`src/rtl/reward_rx.sv`:
```
// Receive side of the 5-word reward packet (src, battery, Q-value, cluster, destination).
// Drops packets not addressed to this node or cluster. Otherwise searches the neighbor-ID
// table for the source ID and writes battery status and Q-value into that neighbor's slots.
//
// state  | meaning
// IDLE   | block disabled
// ARMED  | waiting for word 0 (source ID)
// RX1    | waiting for word 1 (battery status)
// RX2    | waiting for word 2 (Q-value)
// RX3    | waiting for word 3 (cluster ID)
// RX4    | waiting for word 4 (destination ID)
// CHECK  | cluster/destination filter, sample neighbor count
// SADDR  | neighbor-ID read address on the bus
// SCMP   | compare returned neighbor ID with source ID
// WBAT   | battery-status write on the bus
// WQV    | Q-value write on the bus
// FIN    | done pulse, packet stored
// DROP   | done + dropped pulse, packet discarded
//
// Registered outputs are loaded on the transition into a state, so each state's
// address/write/done values are on the pins for the duration of that state.

module reward_rx #(
    parameter int WORD_WIDTH       = 16,
    parameter int ADDR_WIDTH       = 11,
    parameter int NEIGHBOR_ID_BASE = 'h048,
    parameter int BATTERY_BASE     = 'h148,
    parameter int QVALUE_BASE      = 'h1C8,
    parameter int MAX_NEIGHBORS    = 64
) (
    input  logic                  clock,
    input  logic                  nrst,
    input  logic                  en,
    input  logic [WORD_WIDTH-1:0] rx_data,
    input  logic                  rx_valid,
    input  logic [WORD_WIDTH-1:0] MY_NODE_ID,
    input  logic [WORD_WIDTH-1:0] MY_CLUSTER_ID,
    input  logic [6:0]            neighbor_count,
    input  logic [WORD_WIDTH-1:0] mem_data_in,
    output logic [ADDR_WIDTH-1:0] address,
    output logic [WORD_WIDTH-1:0] mem_data_out,
    output logic                  wr_en,
    output logic                  done,
    output logic                  dropped,
    output logic [5:0]            found_index
);

    localparam logic [ADDR_WIDTH-1:0] NB_BASE  = ADDR_WIDTH'(NEIGHBOR_ID_BASE);
    localparam logic [ADDR_WIDTH-1:0] BAT_BASE = ADDR_WIDTH'(BATTERY_BASE);
    localparam logic [ADDR_WIDTH-1:0] QV_BASE  = ADDR_WIDTH'(QVALUE_BASE);
    localparam logic [6:0]            MAX_CNT  = 7'(MAX_NEIGHBORS);

    typedef enum logic [3:0] {
        S_IDLE, S_ARMED, S_RX1, S_RX2, S_RX3, S_RX4, S_CHECK,
        S_SADDR, S_SCMP, S_WBAT, S_WQV, S_FIN, S_DROP
    } state_t;

    state_t                  state_q, state_d;
    logic [WORD_WIDTH-1:0]   src_q, src_d, bat_q, bat_d, qv_q, qv_d;
    logic [WORD_WIDTH-1:0]   clu_q, clu_d, dst_q, dst_d;
    logic [5:0]              idx_q, idx_d;
    logic [6:0]              cnt_q, cnt_d;
    logic [6:0]              cnt_clamp;
    logic [ADDR_WIDTH-1:0]   address_q, address_d;
    logic [WORD_WIDTH-1:0]   mem_data_out_q, mem_data_out_d;
    logic                    wr_en_q, wr_en_d, done_q, done_d, dropped_q, dropped_d;
    logic [5:0]              found_index_q, found_index_d;

    function automatic logic [ADDR_WIDTH-1:0] tbl_addr(input logic [ADDR_WIDTH-1:0] base,
                                                       input logic [5:0] i);
        return base + ADDR_WIDTH'({i, 1'b0});
    endfunction

    // Next-state, captured fields and next registered outputs
    always_comb begin
        state_d        = state_q;
        src_d          = src_q;
        bat_d          = bat_q;
        qv_d           = qv_q;
        clu_d          = clu_q;
        dst_d          = dst_q;
        idx_d          = idx_q;
        cnt_d          = cnt_q;
        address_d      = address_q;
        mem_data_out_d = mem_data_out_q;
        found_index_d  = found_index_q;
        wr_en_d        = 1'b0;
        done_d         = 1'b0;
        dropped_d      = 1'b0;
        cnt_clamp      = (neighbor_count > MAX_CNT) ? MAX_CNT : neighbor_count;

        if (!en) begin
            state_d = S_IDLE;
        end else begin
            case (state_q)
                S_IDLE:  state_d = S_ARMED;
                S_ARMED: if (rx_valid) begin src_d = rx_data; state_d = S_RX1; end
                S_RX1:   if (rx_valid) begin bat_d = rx_data; state_d = S_RX2; end
                S_RX2:   if (rx_valid) begin qv_d  = rx_data; state_d = S_RX3; end
                S_RX3:   if (rx_valid) begin clu_d = rx_data; state_d = S_RX4; end
                S_RX4:   if (rx_valid) begin dst_d = rx_data; state_d = S_CHECK; end
                S_CHECK: begin
                    cnt_d = cnt_clamp;
                    if (clu_q != MY_CLUSTER_ID || dst_q != MY_NODE_ID || cnt_clamp == 7'd0) begin
                        state_d   = S_DROP;
                        done_d    = 1'b1;
                        dropped_d = 1'b1;
                    end else begin
                        idx_d     = 6'd0;
                        address_d = NB_BASE;
                        state_d   = S_SADDR;
                    end
                end
                S_SADDR: state_d = S_SCMP;
                S_SCMP: begin
                    if (mem_data_in == src_q) begin
                        found_index_d  = idx_q;
                        address_d      = tbl_addr(BAT_BASE, idx_q);
                        mem_data_out_d = bat_q;
                        wr_en_d        = 1'b1;
                        state_d        = S_WBAT;
                    end else if ({1'b0, idx_q} == 7'(cnt_q - 7'd1)) begin
                        done_d    = 1'b1;
                        dropped_d = 1'b1;
                        state_d   = S_DROP;
                    end else begin
                        idx_d     = 6'(idx_q + 6'd1);
                        address_d = tbl_addr(NB_BASE, 6'(idx_q + 6'd1));
                        state_d   = S_SADDR;
                    end
                end
                S_WBAT: begin
                    address_d      = tbl_addr(QV_BASE, idx_q);
                    mem_data_out_d = qv_q;
                    wr_en_d        = 1'b1;
                    state_d        = S_WQV;
                end
                S_WQV: begin
                    done_d  = 1'b1;
                    state_d = S_FIN;
                end
                S_FIN:   state_d = S_ARMED;
                S_DROP:  state_d = S_ARMED;
                default: state_d = S_IDLE;
            endcase
        end
    end

    // State and output registers, synchronous active-low reset
    always_ff @(posedge clock) begin
        if (!nrst) begin
            state_q        <= S_IDLE;
            src_q          <= '0;
            bat_q          <= '0;
            qv_q           <= '0;
            clu_q          <= '0;
            dst_q          <= '0;
            idx_q          <= '0;
            cnt_q          <= '0;
            address_q      <= '0;
            mem_data_out_q <= '0;
            found_index_q  <= '0;
            wr_en_q        <= 1'b0;
            done_q         <= 1'b0;
            dropped_q      <= 1'b0;
        end else begin
            state_q        <= state_d;
            src_q          <= src_d;
            bat_q          <= bat_d;
            qv_q           <= qv_d;
            clu_q          <= clu_d;
            dst_q          <= dst_d;
            idx_q          <= idx_d;
            cnt_q          <= cnt_d;
            address_q      <= address_d;
            mem_data_out_q <= mem_data_out_d;
            found_index_q  <= found_index_d;
            wr_en_q        <= wr_en_d;
            done_q         <= done_d;
            dropped_q      <= dropped_d;
        end
    end

    assign address      = address_q;
    assign mem_data_out = mem_data_out_q;
    assign wr_en        = wr_en_q;
    assign done         = done_q;
    assign dropped      = dropped_q;
    assign found_index  = found_index_q;

endmodule

```
`config.mk`:
```
export PLATFORM = asap7
export DESIGN_NAME = reward_rx
export DESIGN_NICKNAME = d
export VERILOG_FILES = /design/src/rtl/reward_rx.sv
export SDC_FILE = /design/constraint.sdc
export NUM_CORES = 1
export LEC_CHECK = 0
export BUFFER_PORTS_ARGS = -buffer_cell BUFx2_ASAP7_75t_R
export CAP_MARGIN = 20
export CORE_UTILIZATION = 60
export CORNER = WC
export CTS_BUF_LIST = BUFx16f_ASAP7_75t_R
export DETAILED_ROUTE_END_ITERATION = 10
export PLACE_DENSITY_LB_ADDON = 0.25
export SYNTH_ARGS = -nofsm -noshare
export SYNTH_HDL_FRONTEND = slang
export SYNTH_SLANG_ARGS = --single-unit
```
`constraint.sdc`:
```
# times in ps, capacitances in fF
create_clock -name clock -period 1010 [get_ports clock]
set_input_delay 101 -clock clock [delete_from_list [all_inputs] [get_ports clock]]
set_output_delay 101 -clock clock [all_outputs]
set_load 2 [all_outputs]
```
### Word level (Yosys, flattened, before mapping)

Cells that the tools add are included.

| word-level totals | value |
|---|---|
| bits in registers | 133 |
| word-level logic and storage cells | 93 |
| bits of input ports | 75 |
| output and inout port bits | 36 |

| cells by class | value |
|---|---|
| $add $sub $neg | 5 |
| reduce and logical (&&, ||, !) cells | 20 |
| equal/unequal tests | 26 |
| multiplexer cells | 27 |
| order comparisons | 1 |

Operators by type and width:

| operator | count |
|---|---|
| $pmux W4 S11 | 1 |
| $mux W11 | 3 |
| $pmux W11 S3 | 1 |
| $mux W4 | 8 |
| $ne A16 B16 Y1 | 2 |
| $pmux W16 S2 | 1 |
| $reduce_and A3 Y1 | 7 |
| $add A9 B7 Y10 const A | 2 |
| $eq A4 B4 Y1 const B | 5 |
| $mux W6 | 3 |
| $ne A2 B2 Y1 const B | 9 |
| $eq A16 B16 Y1 | 1 |
| $eq A4 B3 Y1 const B | 4 |
| $mux W16 | 1 |
| $pmux W6 S2 | 1 |
| $reduce_and A5 Y1 | 2 |
| $add A7 B7 Y8 const A | 1 |
| $eq A4 B2 Y1 const B | 2 |
| $eq A6 B7 Y1 | 1 |
| $gt A7 B7 Y1 const B | 1 |
| $logic_not A7 Y1 | 1 |
| $mux W7 | 1 |
| $sub A7 B1 Y7 const B | 1 |
| $add A6 B1 Y6 const B | 1 |
| 12 further kinds | 19 |

### Logic depth before layout (Yosys ltp)

Gate-level depths: netlist of the first run.

| logic depth | value |
|---|---|
| word-level depth | 6 |
| gate-level depth with buffers | 11 |
| mapped depth without buffers | 7 |

### Worst setup path after synthesis of the first run

OpenSTA, ideal clock, no wires.

| timing | value |
|---|---|
| kind | input to register |
| start point | input MY_CLUSTER_ID[10] |
| end point | register idx_q[2] |
| setup slack | 467.6 ps |
| cell stages on the path | 8 |
| arrival time | 514.9 ps |
| cell sequence | XNOR2x2 > OR4x1 > OR4x1 > OR4x1 > AOI22x1 > AND3x1 > AO32x1 > BUFx2 |

| between the ends | value |
|---|---|
| word-level cells in the longest chain between the ends | 5 |

Ends and longest elaborated chain:

| item | RTL line | text |
|---|---|---|
| start: declaration | 37 | `input logic [WORD_WIDTH-1:0] MY_CLUSTER_ID,` |
| $ne A16 B16 Y1 | 104 | `if (clu_q != MY_CLUSTER_ID \|\| dst_q != MY_NODE_ID \|\| cnt_clamp == 7'd0) begin` |
| $logic_or A1 B1 Y1 (2 in a row) | 104 |  |
| $ne A2 B2 Y1 (no line) | n/a |  |
| $reduce_and A5 Y1 (no line) | n/a |  |
| end signal: assignment | 173 | `idx_q <= idx_d;` |
| end: declaration | 61 | `logic [5:0] idx_q, idx_d;` |

No other way between the ends.
A chain may end at the register's enable or synchronous reset.

### Worst setup path in the final report of the first run

| timing | value |
|---|---|
| start point | register idx_q[2] |
| end point | register address_q[4], in the netlist address[4] |

| between the ends | value |
|---|---|
| word-level cells in the longest chain between the ends | 5 |

Ends and longest elaborated chain:

| item | RTL line | text |
|---|---|---|
| $add A6 B1 Y6 | 128 | `address_d = tbl_addr(NB_BASE, 6'(idx_q + 6'd1));` |
| $add A7 B7 Y8 | 71 | `return base + ADDR_WIDTH'({i, 1'b0});` |
| $mux W11 | 122 | `end else if ({1'b0, idx_q} == 7'(cnt_q - 7'd1)) begin` |
| $mux W11 | 116 | `if (mem_data_in == src_q) begin` |
| $pmux W11 S3 | 95 | `case (state_q)` |
| end signal: assignment | 175 | `address_q <= address_d;` |
| end: declaration | 64 | `logic [ADDR_WIDTH-1:0] address_q, address_d;` |

Parallel ways exist; a longest one is shown, timed or not. The select of a mux whose other input is x is not followed.

==> summary.txt, run 1 <==
Run status
  – Status: finished, final reports clean

Clock tree
  – Max clock buf depth: 2
  – Post-CTS setup buffers: 0
  – CTS Root Cell: BUFx16f
  – Clock buffer count from CTS: 17
  – Clk sinks: 131
  – Worst-Skew Late Latency: 81 ps
  – Clock transition at the registers of the reported paths: 16 ps
  – Post-cts hold buffer count: 0
  – H-tree lvl count: 4
  – Post-CTS sizing: 0
  – CTS tree: built

Timing
  – Tightest Pin Transition: 260 ps
  – Final hold viol count: 0
  – Final Max Tran Viols: 0
  – Final worst-path cycle share: 62.5%
  – Max Clock Skew: 7.51 ps
  – Final setup violation count: 0
  – Final Critical Period: 632 ps
  – Worst slew margin: 18.7%
  – RSZ-0062 raised after global routing: false
  – Fmax: 1.58 GHz
  – Setup TNS: 0 ps

Yosys
  – Netlist cell types: 37
  – Combinational family with the most area after synthesis: compound AO/OA/AOI/OAI gates
  – Sequential share of the synthesized area: 36.7%
  – XOR/XNOR share of the synthesized area: 8.54%
  – Syn_area_per_cell: 0.130 um^2
  – Register bit total from synthesis: 131
  – Compound-Gate Fraction of Synth Area: 23.1%
  – Synth area leader: DFFHQNx1
  – Cells after Synth: 799
  – Adder-cell share of the synthesized area: 0%
  – Area share of and/or/nand/nor cells after synthesis: 18.6%
  – Synth top area share: 36.7%
  – Yosys warnings: 1
  – Synthesized area: 104 um^2
  – Top cells by area, synth: DFFHQNx1, OA211x2, BUFx2

Power and ir drop
  – Clock network power share: 50.0%
  – Cell Pwr Density: 2610 mW/mm^2
  – Sequential Power Share: 43.6%
  – Int Pwr: 0.000225 W
  – Pwr Total: 0.000288 W
  – Psw: 0.0000616 W
  – Comb power frac: 6.4%
  – Net Sw Frac: 21.4%
  – Pleak: 1520 nW
  – Worst vdd ir: 1.18 mV

Critical path
  – Reg2Reg Depth: 7
  – Crit path from: idx_q[2]
  – R2R setup slack: 378 ps
  – Crit path max fanout: 17
  – Reg-to-reg endpoint: address[4]
  – Critical path launch point type: flip-flop
  – Critical path arrival: 691 ps
  – Worst Setup EP: address[4]
  – CP Class: flip-flop to flip-flop
  – Crit Reg-Reg Startpoint: idx_q[2]
  – Critical path endpoint category: flip-flop
  – Worst EP required: 1070 ps

Floorplanning
  – Core area: 170 um^2
  – Initial core utilization: 61.3%
  – Row count: 48
  – Die width: 15.2 um
  – I/O pin count: 111
  – Die Ht: 15.2 um
  – DIE AREA: 230 um^2

Layout
  – FILL cells: 837
  – Area occupied by multi-input gates: 52.3 um^2
  – Util after Layout: 64.9%
  – Ant. Diodes: 0
  – Area grow syn2layout: 5.90%
  – Storage cell area: 38.2 um^2
  – Most frequent cells in the layout: DFFHQNx1, BUFx2, NAND2x1
  – NumNets Final: 861
  – Commonest non-fill, non-tap cell in the layout: DFFHQNx1
  – Share of cells above drive strength 1: 41.5%

Min path
  – HP Start: neighbor_count[5]
  – Hold Path Class: input port to flip-flop

Drt
  – Residual DRC: 0
  – Post-route ant nets: 0
  – Final wirelength: 2020 um
  – Routed WL per cell: 2.26 um
  – 1st-pass router iterations: 5
  – Via count: 6819
  – DRT iter0 DRCs: 201
  – Vias per cell: 7.64

Global route
  – GRT Total Usage: 10.8%
  – Global-route wire length before repair: 3190 um
  – Global route overflow: 0
  – Vias in the first global route: 6462
  – Largest net degree at the start of global routing: 63

Flow run
  – Max Cap Viol: 0

Place
  – HPWL after DPL: 1450 um
  – Port Buffers: 108
  – Global placement routability congestion: 0.566
power groups by stage:
stage / registers (W) / logic, W / clock network, W
after floorplan: 0.000128 / 0.0000136 / 0
after global placement: 0.000128 / 0.0000182 / 0
after detailed placement: 0.000128 / 0.0000184 / 0
after CTS: 0.000125 / 0.0000185 / 0.000144
after global routing: 0.000125 / 0.0000193 / 0.000149
final: 0.000125 / 0.0000185 / 0.000144
cells by family after synthesis:
group | count (synthesis)
flops | 131
other cells | 1
xor+xnor | 54
buf+inv | 202
compound gates | 201
simple gates | 210
through the flow:
stage / instances / area (um^2) / setup slack (ps) / hold WS [ps]
3_5_place_dp: 863 / 104 / 379 / 85.2
4_1_cts: 892 / 110 / 381 / 81.6
6_report: 892 / 110 / 378 / 85.1
2_1_floorplan: 800 / 104 / 468 / 82.5
5_1_grt: 892 / 110 / 358 / 81.6
3_3_place_gp: 863 / 104 / 393 / 85.8
state kept, by name, indices dropped and copies added (netlist names):
register	cells
bat_q	16
clu_q	16
dst_q	16
mem_data_out	16
qv_q	16
src_q	16
address	9
cnt_q	7
found_index	6
idx_q	6
state_q	4
done	1
dropped	1
wr_en	1
worst max-delay path, stage by stage (launching register included):
cell	delay (ps)
DFFHQNx1	137
XNOR2x2	67
AND5x1	62
OR3x1	31
AND3x1	58
AO221x1	135
AO31x2	82
AND3x1	38
final cells by class:
| type | count | area share, % |
|---|---|---|
| repair buffers | 116 | 7.68 |
| multi-input cells | 465 | 47.4 |
| well taps | 96 | 2.54 |
| clock buffers | 17 | 4.94 |
| tie cells | 2 | 0.0793 |
| inverters | 53 | 2.11 |
| clock inverters | 12 | 0.634 |
| flip-flops and latches | 131 | 34.6 |
synth_stat cells (all sizes together):
cell type,instances
AO21,30
OA31,1
AOI211,20
OR5,2
OA211,110
BUF,149
NOR2,14
NAND3,3
NOR3,2
AND3,22
NAND2,111
OR2,3
TIELO,1
AOI21,4
OA21,18
OR4,13
XNOR2,35
AO22,2
OAI22,4
XOR2,19
AND4,9
OR3,9
OAI21,2
AOI22,2
AO221,2
AO31,1
INV,53
AND5,8
AO32,4
AND2,14
AO211,1
DFFHQN,131
worst min path at each step:
| stage | endpoint | slack, ps | depth (start not counted) |
|---|---|---|---|
| global placement | mem_data_out[1] | 86 | 1 |
| CTS | clu_q[4] | 82 | 2 |
| finish | cnt_q[5] | 85 | 3 |
| global route | cnt_q[2] | 82 | 3 |
| floorplan | mem_data_out[0] | 82 | 1 |
| detailed placement | mem_data_out[3] | 85 | 1 |
layer usage:
| layer | vias up | global-route usage, % | wire length [um] |
|---|---|---|---|
| M7 | - | 0 | 0 |
| M6 | 0 | 0 | 0 |
| M5 | 0 | 3.09 | 77 |
| M4 | 95 | 3.48 | 194 |
| M3 | 434 | 22.1 | 1010 |
| M2 | 3672 | 23.8 | 734 |
| M1 | 2618 | - | - |
(Power assumes the default switching activity.)
==> inputs of run 2 (changes only) <==
- CORE_UTILIZATION: 60 -> 53
- clock period: 1010 -> 510 ps (I/O delays scaled with it)
==> run 2 against run 1 <==
First-iteration DRC count decreased by 15%. Clock skew increased by 0.23 ps. Total power up 120%. Fmax grew 19%. Wire length up 3.4%. Critical path depth is 1 higher. Sequential share of layout area decreased by 2.3 points. Utilization fell by 3.6 points. The flow now finishes with violations (negative setup slack). Design area up 7.0%. Non-clock buffer count is 64 higher. Die area up 11%. Via count is 3.9% higher.
==> summary.txt, run 2 (same netlist as run 1, synthesis figures left out) <==
Clock tree
  – Clk sinks: 131 (unchanged)
  – CTS Root Cell: BUFx16f (unchanged)
  – Clock transition at the registers of the reported paths: 16 ps (about the same)
  – Worst-Skew Late Latency: 83 ps (was 81 ps)
  – Max clock buf depth: 2 (unchanged)
  – CTS tree: built (unchanged)
  – H-tree lvl count: 4 (unchanged)
  – Post-cts hold buffer count: 0 (unchanged)
  – Clock buffer count from CTS: 17 (unchanged)

Power and ir drop
  – Worst vdd ir: 2.40 mV (was 1.18 mV)
  – Net Sw Frac: 21.5% (was 21.4%)
  – Comb power frac: 6.1% (was 6.4%)
  – Sequential Power Share: 39.5% (was 43.6%)
  – Int Pwr: 0.000489 W (was 0.000225 W)
  – Cell Pwr Density: 5290 mW/mm^2 (was 2610 mW/mm^2)
  – Clock network power share: 54.4% (was 50.0%)
  – Pwr Total: 0.000625 W (was 0.000288 W)
  – Pleak: 1700 nW (was 1520 nW)
  – Psw: 0.000134 W (was 0.0000616 W)

Place
  – Port Buffers: 108 (unchanged)
  – Global placement routability congestion: 0.551 (was 0.566)
  – Pre-CTS setup slack: -21.7 ps (was 379 ps)
  – HPWL after DPL: 1500 um (was 1450 um)

Timing
  – RSZ-0062 raised after global routing: true (was false)
  – Final hold viol count: 0 (unchanged)
  – Max Clock Skew: 7.74 ps (was 7.51 ps)
  – Fmax: 1.88 GHz (was 1.58 GHz)
  – Final worst-path cycle share: 104% (was 62.5%)
  – Final Critical Period: 532 ps (was 632 ps)
  – Setup TNS: -279 ps (was 0 ps)
  – Final Max Tran Viols: 0 (unchanged)
  – Worst slew margin: 53.0% (was 18.7%)
  – Final setup violation count: 17 (was 0)
  – Worst Slack Setup Final: -22.3 ps (was 378 ps)
  – Tightest Pin Transition: 150 ps (was 260 ps)

Drt
  – Via count: 7082 (was 6819)
  – DRT M2 WL: 803 um (was 734 um)
  – M4 wire length: 237 um (was 194 um)
  – Final wirelength: 2080 um (was 2020 um)
  – Residual DRC: 0 (unchanged)
  – WL M3: 993 um (was 1010 um)
  – Vias per cell: 7.35 (was 7.64)
  – DRT iter0 DRCs: 170 (was 201)
  – Top routing layer used: M5 (unchanged)
  – 1st-pass router iterations: 5 (unchanged)
  – Routed WL per cell: 2.16 um (was 2.26 um)
  – Post-route ant nets: 0 (unchanged)

Critical path
  – Critical path launch point type: flip-flop (unchanged)
  – CP Class: flip-flop to flip-flop (unchanged)
  – Critical path arrival: 592 ps (was 691 ps)
  – Worst EP required: 569 ps (was 1070 ps)
  – Crit path max fanout: 8 (was 17)
  – Critical path endpoint category: flip-flop (unchanged)

Layout
  – Commonest non-fill, non-tap cell in the layout: BUFx2 (was DFFHQNx1)
  – Area occupied by multi-input gates: 53.0 um^2 (was 52.3 um^2)
  – Ant. Diodes: 0 (unchanged)
  – Storage cell area: 38.2 um^2 (unchanged)
  – Most frequent cells in the layout: BUFx2, DFFHQNx1, OA211x2 (was DFFHQNx1, BUFx2, NAND2x1)
  – Share of cells above drive strength 1: 47.0% (was 41.5%)
  – Area grow syn2layout: 13.4% (was 5.90%)
  – FILL cells: 977 (was 837)
  – NumNets Final: 925 (was 861)

Floorplanning
  – Initial core utilization: 54.1% (was 61.3%)
  – DIE AREA: 257 um^2 (was 230 um^2)
  – Die width: 16.0 um (was 15.2 um)
  – I/O pin count: 111 (unchanged)
  – Row count: 51 (was 48)
  – Core area: 193 um^2 (was 170 um^2)
  – Die Ht: 16.0 um (was 15.2 um)

Global route
  – Largest net degree at the start of global routing: 71 (was 63)
  – Global route overflow: 0 (unchanged)
  – Vias in the first global route: 6536 (was 6462)
  – Global-route wire length before repair: 3290 um (was 3190 um)
  – GRT Total Usage: 9.88% (was 10.8%)

Run status
  – Failing checks: negative setup slack
  – Status: complete, but fails checks (was finished, final reports clean)

Min path
  – Hold Path Class: input port to flip-flop (unchanged)

Flow run
  – Max Cap Viol: 0 (unchanged)
==> run 2: repair_timing <==
action                                  CTS  global route
endpoints found under the setup margin   16            34
endpoints found under the hold margin     0             0
setup buffers                             2             4
pin swaps                                11             8
gates cloned                              1             0
resized for setup                         5             1
==> run 2: final cells by class <==
cell class	count	share of cell area, %
multi-input combinational	465	44.9
tie	2	0.0741
tap	102	2.52
clock buffer	21	5.70
timing repair buffer	180	11.8
sequential	131	32.3
inverter	53	1.97
clock inverter	10	0.654
==> run 2: worst paths after layout <==
kind,startpoint,to,slack (ps),depth (start not counted)
setup / recovery,dst_q[14],address[6],-22,8
hold / removal,neighbor_count[2],cnt_q[2],33,3
setup reg to reg,dst_q[14],address[6],-22,8
hold reg to reg,mem_data_out[6],mem_data_out[6],85,1
==> run 2: metal layers <==
layer / up-vias / global-route usage [%]
M2: 3818 / 23.2
M1: 2746 / -
M3: 449 / 19.0
M6: 0 / 0
M5: 0 / 2.34
M4: 69 / 3.70
M7: - / 0
==> run 2: worst max-delay path, stage by stage (launching register included) <==
cell	delay, ps
DFFHQNx1	88
XNOR2x1	39
OR4x1	61
OR5x1	71
OR4x1	71
AO221x1	69
BUFx6f	44
AOI21x1	19
OA31x2	45
==> run 2: per-stage QoR <==
step	instances	area [um^2]	hold slack (ps)	util (%)
after global routing	964	118	30.1	61.3
after global placement	926	110	85.7	57.0
after CTS	960	118	30.4	61.1
after detailed placement	926	110	85.3	57.0
after floorplan	800	105	82.5	-
final	964	118	32.6	61.3
==> run 2: power groups by stage <==
stage / logic [W] / registers, W / clock network [W]
6_report: 0.0000382 / 0.000247 / 0.000340
4_1_cts: 0.0000381 / 0.000247 / 0.000341
5_1_grt: 0.0000400 / 0.000247 / 0.000350
2_1_floorplan: 0.0000261 / 0.000253 / 0
3_5_place_dp: 0.0000379 / 0.000253 / 0
3_3_place_gp: 0.0000375 / 0.000253 / 0
==> inputs of run 3 (changes only) <==
- ABC_AREA: default -> 1
- CORE_UTILIZATION: 53 -> 54
- TNS_END_PERCENT: default -> 10
==> run 3 against run 2 <==
Clock skew up 0.22 ps. Worst setup slack improved by 48 ps. Via count up 0.59%. Worst hold slack lost 2.0 ps. Critical endpoint is now idx_q[2]. Count of clock-buffer cells in the layout did not move. The flow now finishes without violations. Clock power about the same. Combinational power up 16%.
==> summary.txt, run 3 <==
Drt
  – Vias per cell: 6.38 (was 7.35)
  – DRT M2 WL: 877 um (was 803 um)
  – DRT iter0 DRCs: 216 (was 170)
  – Routed WL per cell: 1.82 um (was 2.16 um)
  – Final wirelength: 2040 um (was 2080 um)
  – Residual DRC: 0 (unchanged)
  – Via count: 7124 (was 7082)
  – 1st-pass router iterations: 4 (was 5)
  – WL M3: 944 um (was 993 um)
  – Post-route ant nets: 0 (unchanged)
  – M4 wire length: 138 um (was 237 um)

Yosys
  – Synthesized area: 118 um^2 (was 104 um^2)
  – Combinational family with the most area after synthesis: simple AND/OR/NAND/NOR gates (was compound AO/OA/AOI/OAI gates)
  – Netlist cell types: 33 (was 37)
  – Yosys warnings: 1 (unchanged)
  – Register bit total from synthesis: 131 (unchanged)
  – Cells after Synth: 983 (was 799)
  – Adder-cell share of the synthesized area: 0% (unchanged)
  – Sequential share of the synthesized area: 32.5% (was 36.7%)
  – Post-synth top cells: INVx1, NAND2x1, DFFHQNx1 (was BUFx2, DFFHQNx1, NAND2x1)
  – Synth top area share: 32.5% (was 36.7%)
  – Syn_area_per_cell: 0.120 um^2 (was 0.130 um^2)
  – XOR/XNOR share of the synthesized area: 8.36% (was 8.54%)
  – Post-synth ARST share: 0% (unchanged)
  – Top-count cell post-synth: INVx1 (was BUFx2)
  – Area share of and/or/nand/nor cells after synthesis: 22.6% (was 18.6%)
  – Synth area leader: DFFHQNx1 (unchanged)
  – Compound-Gate Fraction of Synth Area: 19.8% (was 23.1%)
  – Top cells by area, synth: DFFHQNx1, NAND2x1, OA211x2 (was DFFHQNx1, OA211x2, BUFx2)
  – Top FF cell, synth: DFFHQNx1 (unchanged)

Floorplanning
  – Die width: 16.8 um (was 16.0 um)
  – Core area: 214 um^2 (was 193 um^2)
  – DIE AREA: 281 um^2 (was 257 um^2)
  – Row count: 54 (was 51)
  – Die Ht: 16.8 um (was 16.0 um)
  – Initial core utilization: 54.9% (was 54.1%)
  – I/O pin count: 111 (unchanged)

Global route
  – Global route overflow: 0 (unchanged)
  – Vias in the first global route: 6528 (was 6536)
  – Global-route wire length before repair: 3250 um (was 3290 um)
  – GRT Total Usage: 9.00% (was 9.88%)
  – Largest net degree at the start of global routing: 107 (was 71)

Min path
  – Hold Path Class: input port to flip-flop (unchanged)
  – Worst hold path cell count: 3 (unchanged)

Layout
  – Area grow syn2layout: 7.88% (was 13.4%)
  – Most frequent cells in the layout: INVx1, NAND2x1, DFFHQNx1 (was BUFx2, DFFHQNx1, OA211x2)
  – NumNets Final: 1071 (was 925)
  – FILL cells: 1130 (was 977)
  – Commonest non-fill, non-tap cell in the layout: INVx1 (was BUFx2)
  – Ant. Diodes: 0 (unchanged)
  – Share of cells above drive strength 1: 37.6% (was 47.0%)
  – Util after Layout: 59.2% (was 61.3%)

Timing
  – Final Critical Period: 485 ps (was 532 ps)
  – RSZ-0062 raised after global routing: false (was true)
  – Worst slew margin: 34.2% (was 53.0%)
  – Final Max Tran Viols: 0 (unchanged)
  – Final worst-path cycle share: 95.0% (was 104%)
  – Tightest Pin Transition: 211 ps (was 150 ps)
  – Setup TNS: 0 ps (was -279 ps)
  – Max Clock Skew: 7.96 ps (was 7.74 ps)
  – Fmax: 2.06 GHz (was 1.88 GHz)
  – Final hold viol count: 0 (unchanged)
  – Final setup violation count: 0 (was 17)

Clock tree
  – CTS tree: built (unchanged)
  – Post-CTS setup buffers: 0 (was 2)
  – Clock transition at the registers of the reported paths: 15 ps (was 16 ps)
  – Clk sinks: 131 (unchanged)
  – CTS Root Cell: BUFx16f (unchanged)
  – Clock buffer count from CTS: 17 (unchanged)
  – H-tree lvl count: 4 (unchanged)
  – Max clock buf depth: 2 (unchanged)
  – Worst-Skew Late Latency: 81 ps (was 83 ps)

Place
  – HPWL after DPL: 1540 um (was 1500 um)
  – Port Buffers: 108 (unchanged)
  – Global placement routability congestion: 0.572 (was 0.551)

Critical path
  – Crit path max fanout: 7 (was 8)
  – CP Class: flip-flop to flip-flop (unchanged)
  – Worst EP required: 564 ps (was 569 ps)
  – Critical path arrival: 539 ps (was 592 ps)
  – Critical path endpoint category: flip-flop (unchanged)
  – Critical path launch point type: flip-flop (unchanged)
  – Reg2Reg Depth: 11 (was 8)

Run status
  – Status: finished, final reports clean (was complete, but fails checks)

Power and ir drop
  – Pleak: 1680 nW (was 1700 nW)
  – Cell Pwr Density: 5000 mW/mm^2 (was 5290 mW/mm^2)
  – Worst vdd ir: 3.51 mV (was 2.40 mV)

Flow run
  – Max Cap Viol: 0 (unchanged)
-- run 3: area by class of cell --
class | count | area [um^2] | area share, %
clock buffers | 21 | 6.74 | 5.31
clock inverters | 11 | 0.816 | 0.644
inverters | 170 | 7.63 | 6.01
multi-input cells | 536 | 59.7 | 47.1
flip-flops and latches | 131 | 38.2 | 30.1
well taps | 108 | 3.15 | 2.48
tie cells | 2 | 0.0875 | 0.0690
repair buffers | 138 | 10.5 | 8.25
-- run 3: per-stage QoR --
| step | power, W | hold WS, ps | instance area [um^2] | setup slack, ps | instances |
|---|---|---|---|---|---|
| 2_1_floorplan | 0.000289 | 88.3 | 118 | 1.96 | 984 |
| 3_3_place_gp | 0.000300 | 92.6 | 119 | 30.3 | 1085 |
| 3_5_place_dp | 0.000300 | 93.7 | 119 | 21.9 | 1085 |
| 4_1_cts | 0.000637 | 25.0 | 127 | 17.7 | 1117 |
| 5_1_grt | 0.000647 | 28.8 | 127 | 0.664 | 1117 |
| 6_report | 0.000634 | 30.6 | 127 | 25.4 | 1117 |
-- run 3: final timing paths --
path	startpoint	to	slack, ps
worst min-delay path	neighbor_count[3]	cnt_q[3]	31
worst max register to register	cnt_q[0]	idx_q[2]	25
worst min register to register	address[8]	address[8]	93
worst max-delay path	cnt_q[0]	idx_q[2]	25
-- run 3: metal layers --
layer,part of all wire [%],up-vias,global-route usage [%]
M2,43,3752,21.9
M3,46,286,16.8
M5,3.6,0,3.03
M7,0,-,0
M4,6.8,69,2.52
M6,0,0,0
M1,-,3017,-
-- run 3: cells by family after synthesis --
group	count (synthesis)
buffers and inverters	315
xor gates and xnor gates	60
DFF	131
and+or+nand+nor	274
AOI/OAI and AO/OA	202
other	1
-- run 3: repair_timing --
action,4_1_cts,5_1_grt
resized for setup,0,1
setup endpoints to repair,0,7
hold buffers,0,0
-- run 3: power by group --
part           internal [W]  switching [W]
logic             0.0000206      0.0000226
clock network      0.000226       0.000115
registers          0.000246     0.00000245
-- run 3: worst max-delay path, cell delays in order, from the launching register on --
cell and delay, ps:
DFFHQNx1 100, NAND2x2 47, BUFx2 46, XOR2x2 44, NAND2x1 19, AOI21x1 21, OAI21x1 23, OAI21x1 31
NAND2x2 23, BUFx2 57, NAND3x1 26, AOI21x1 19
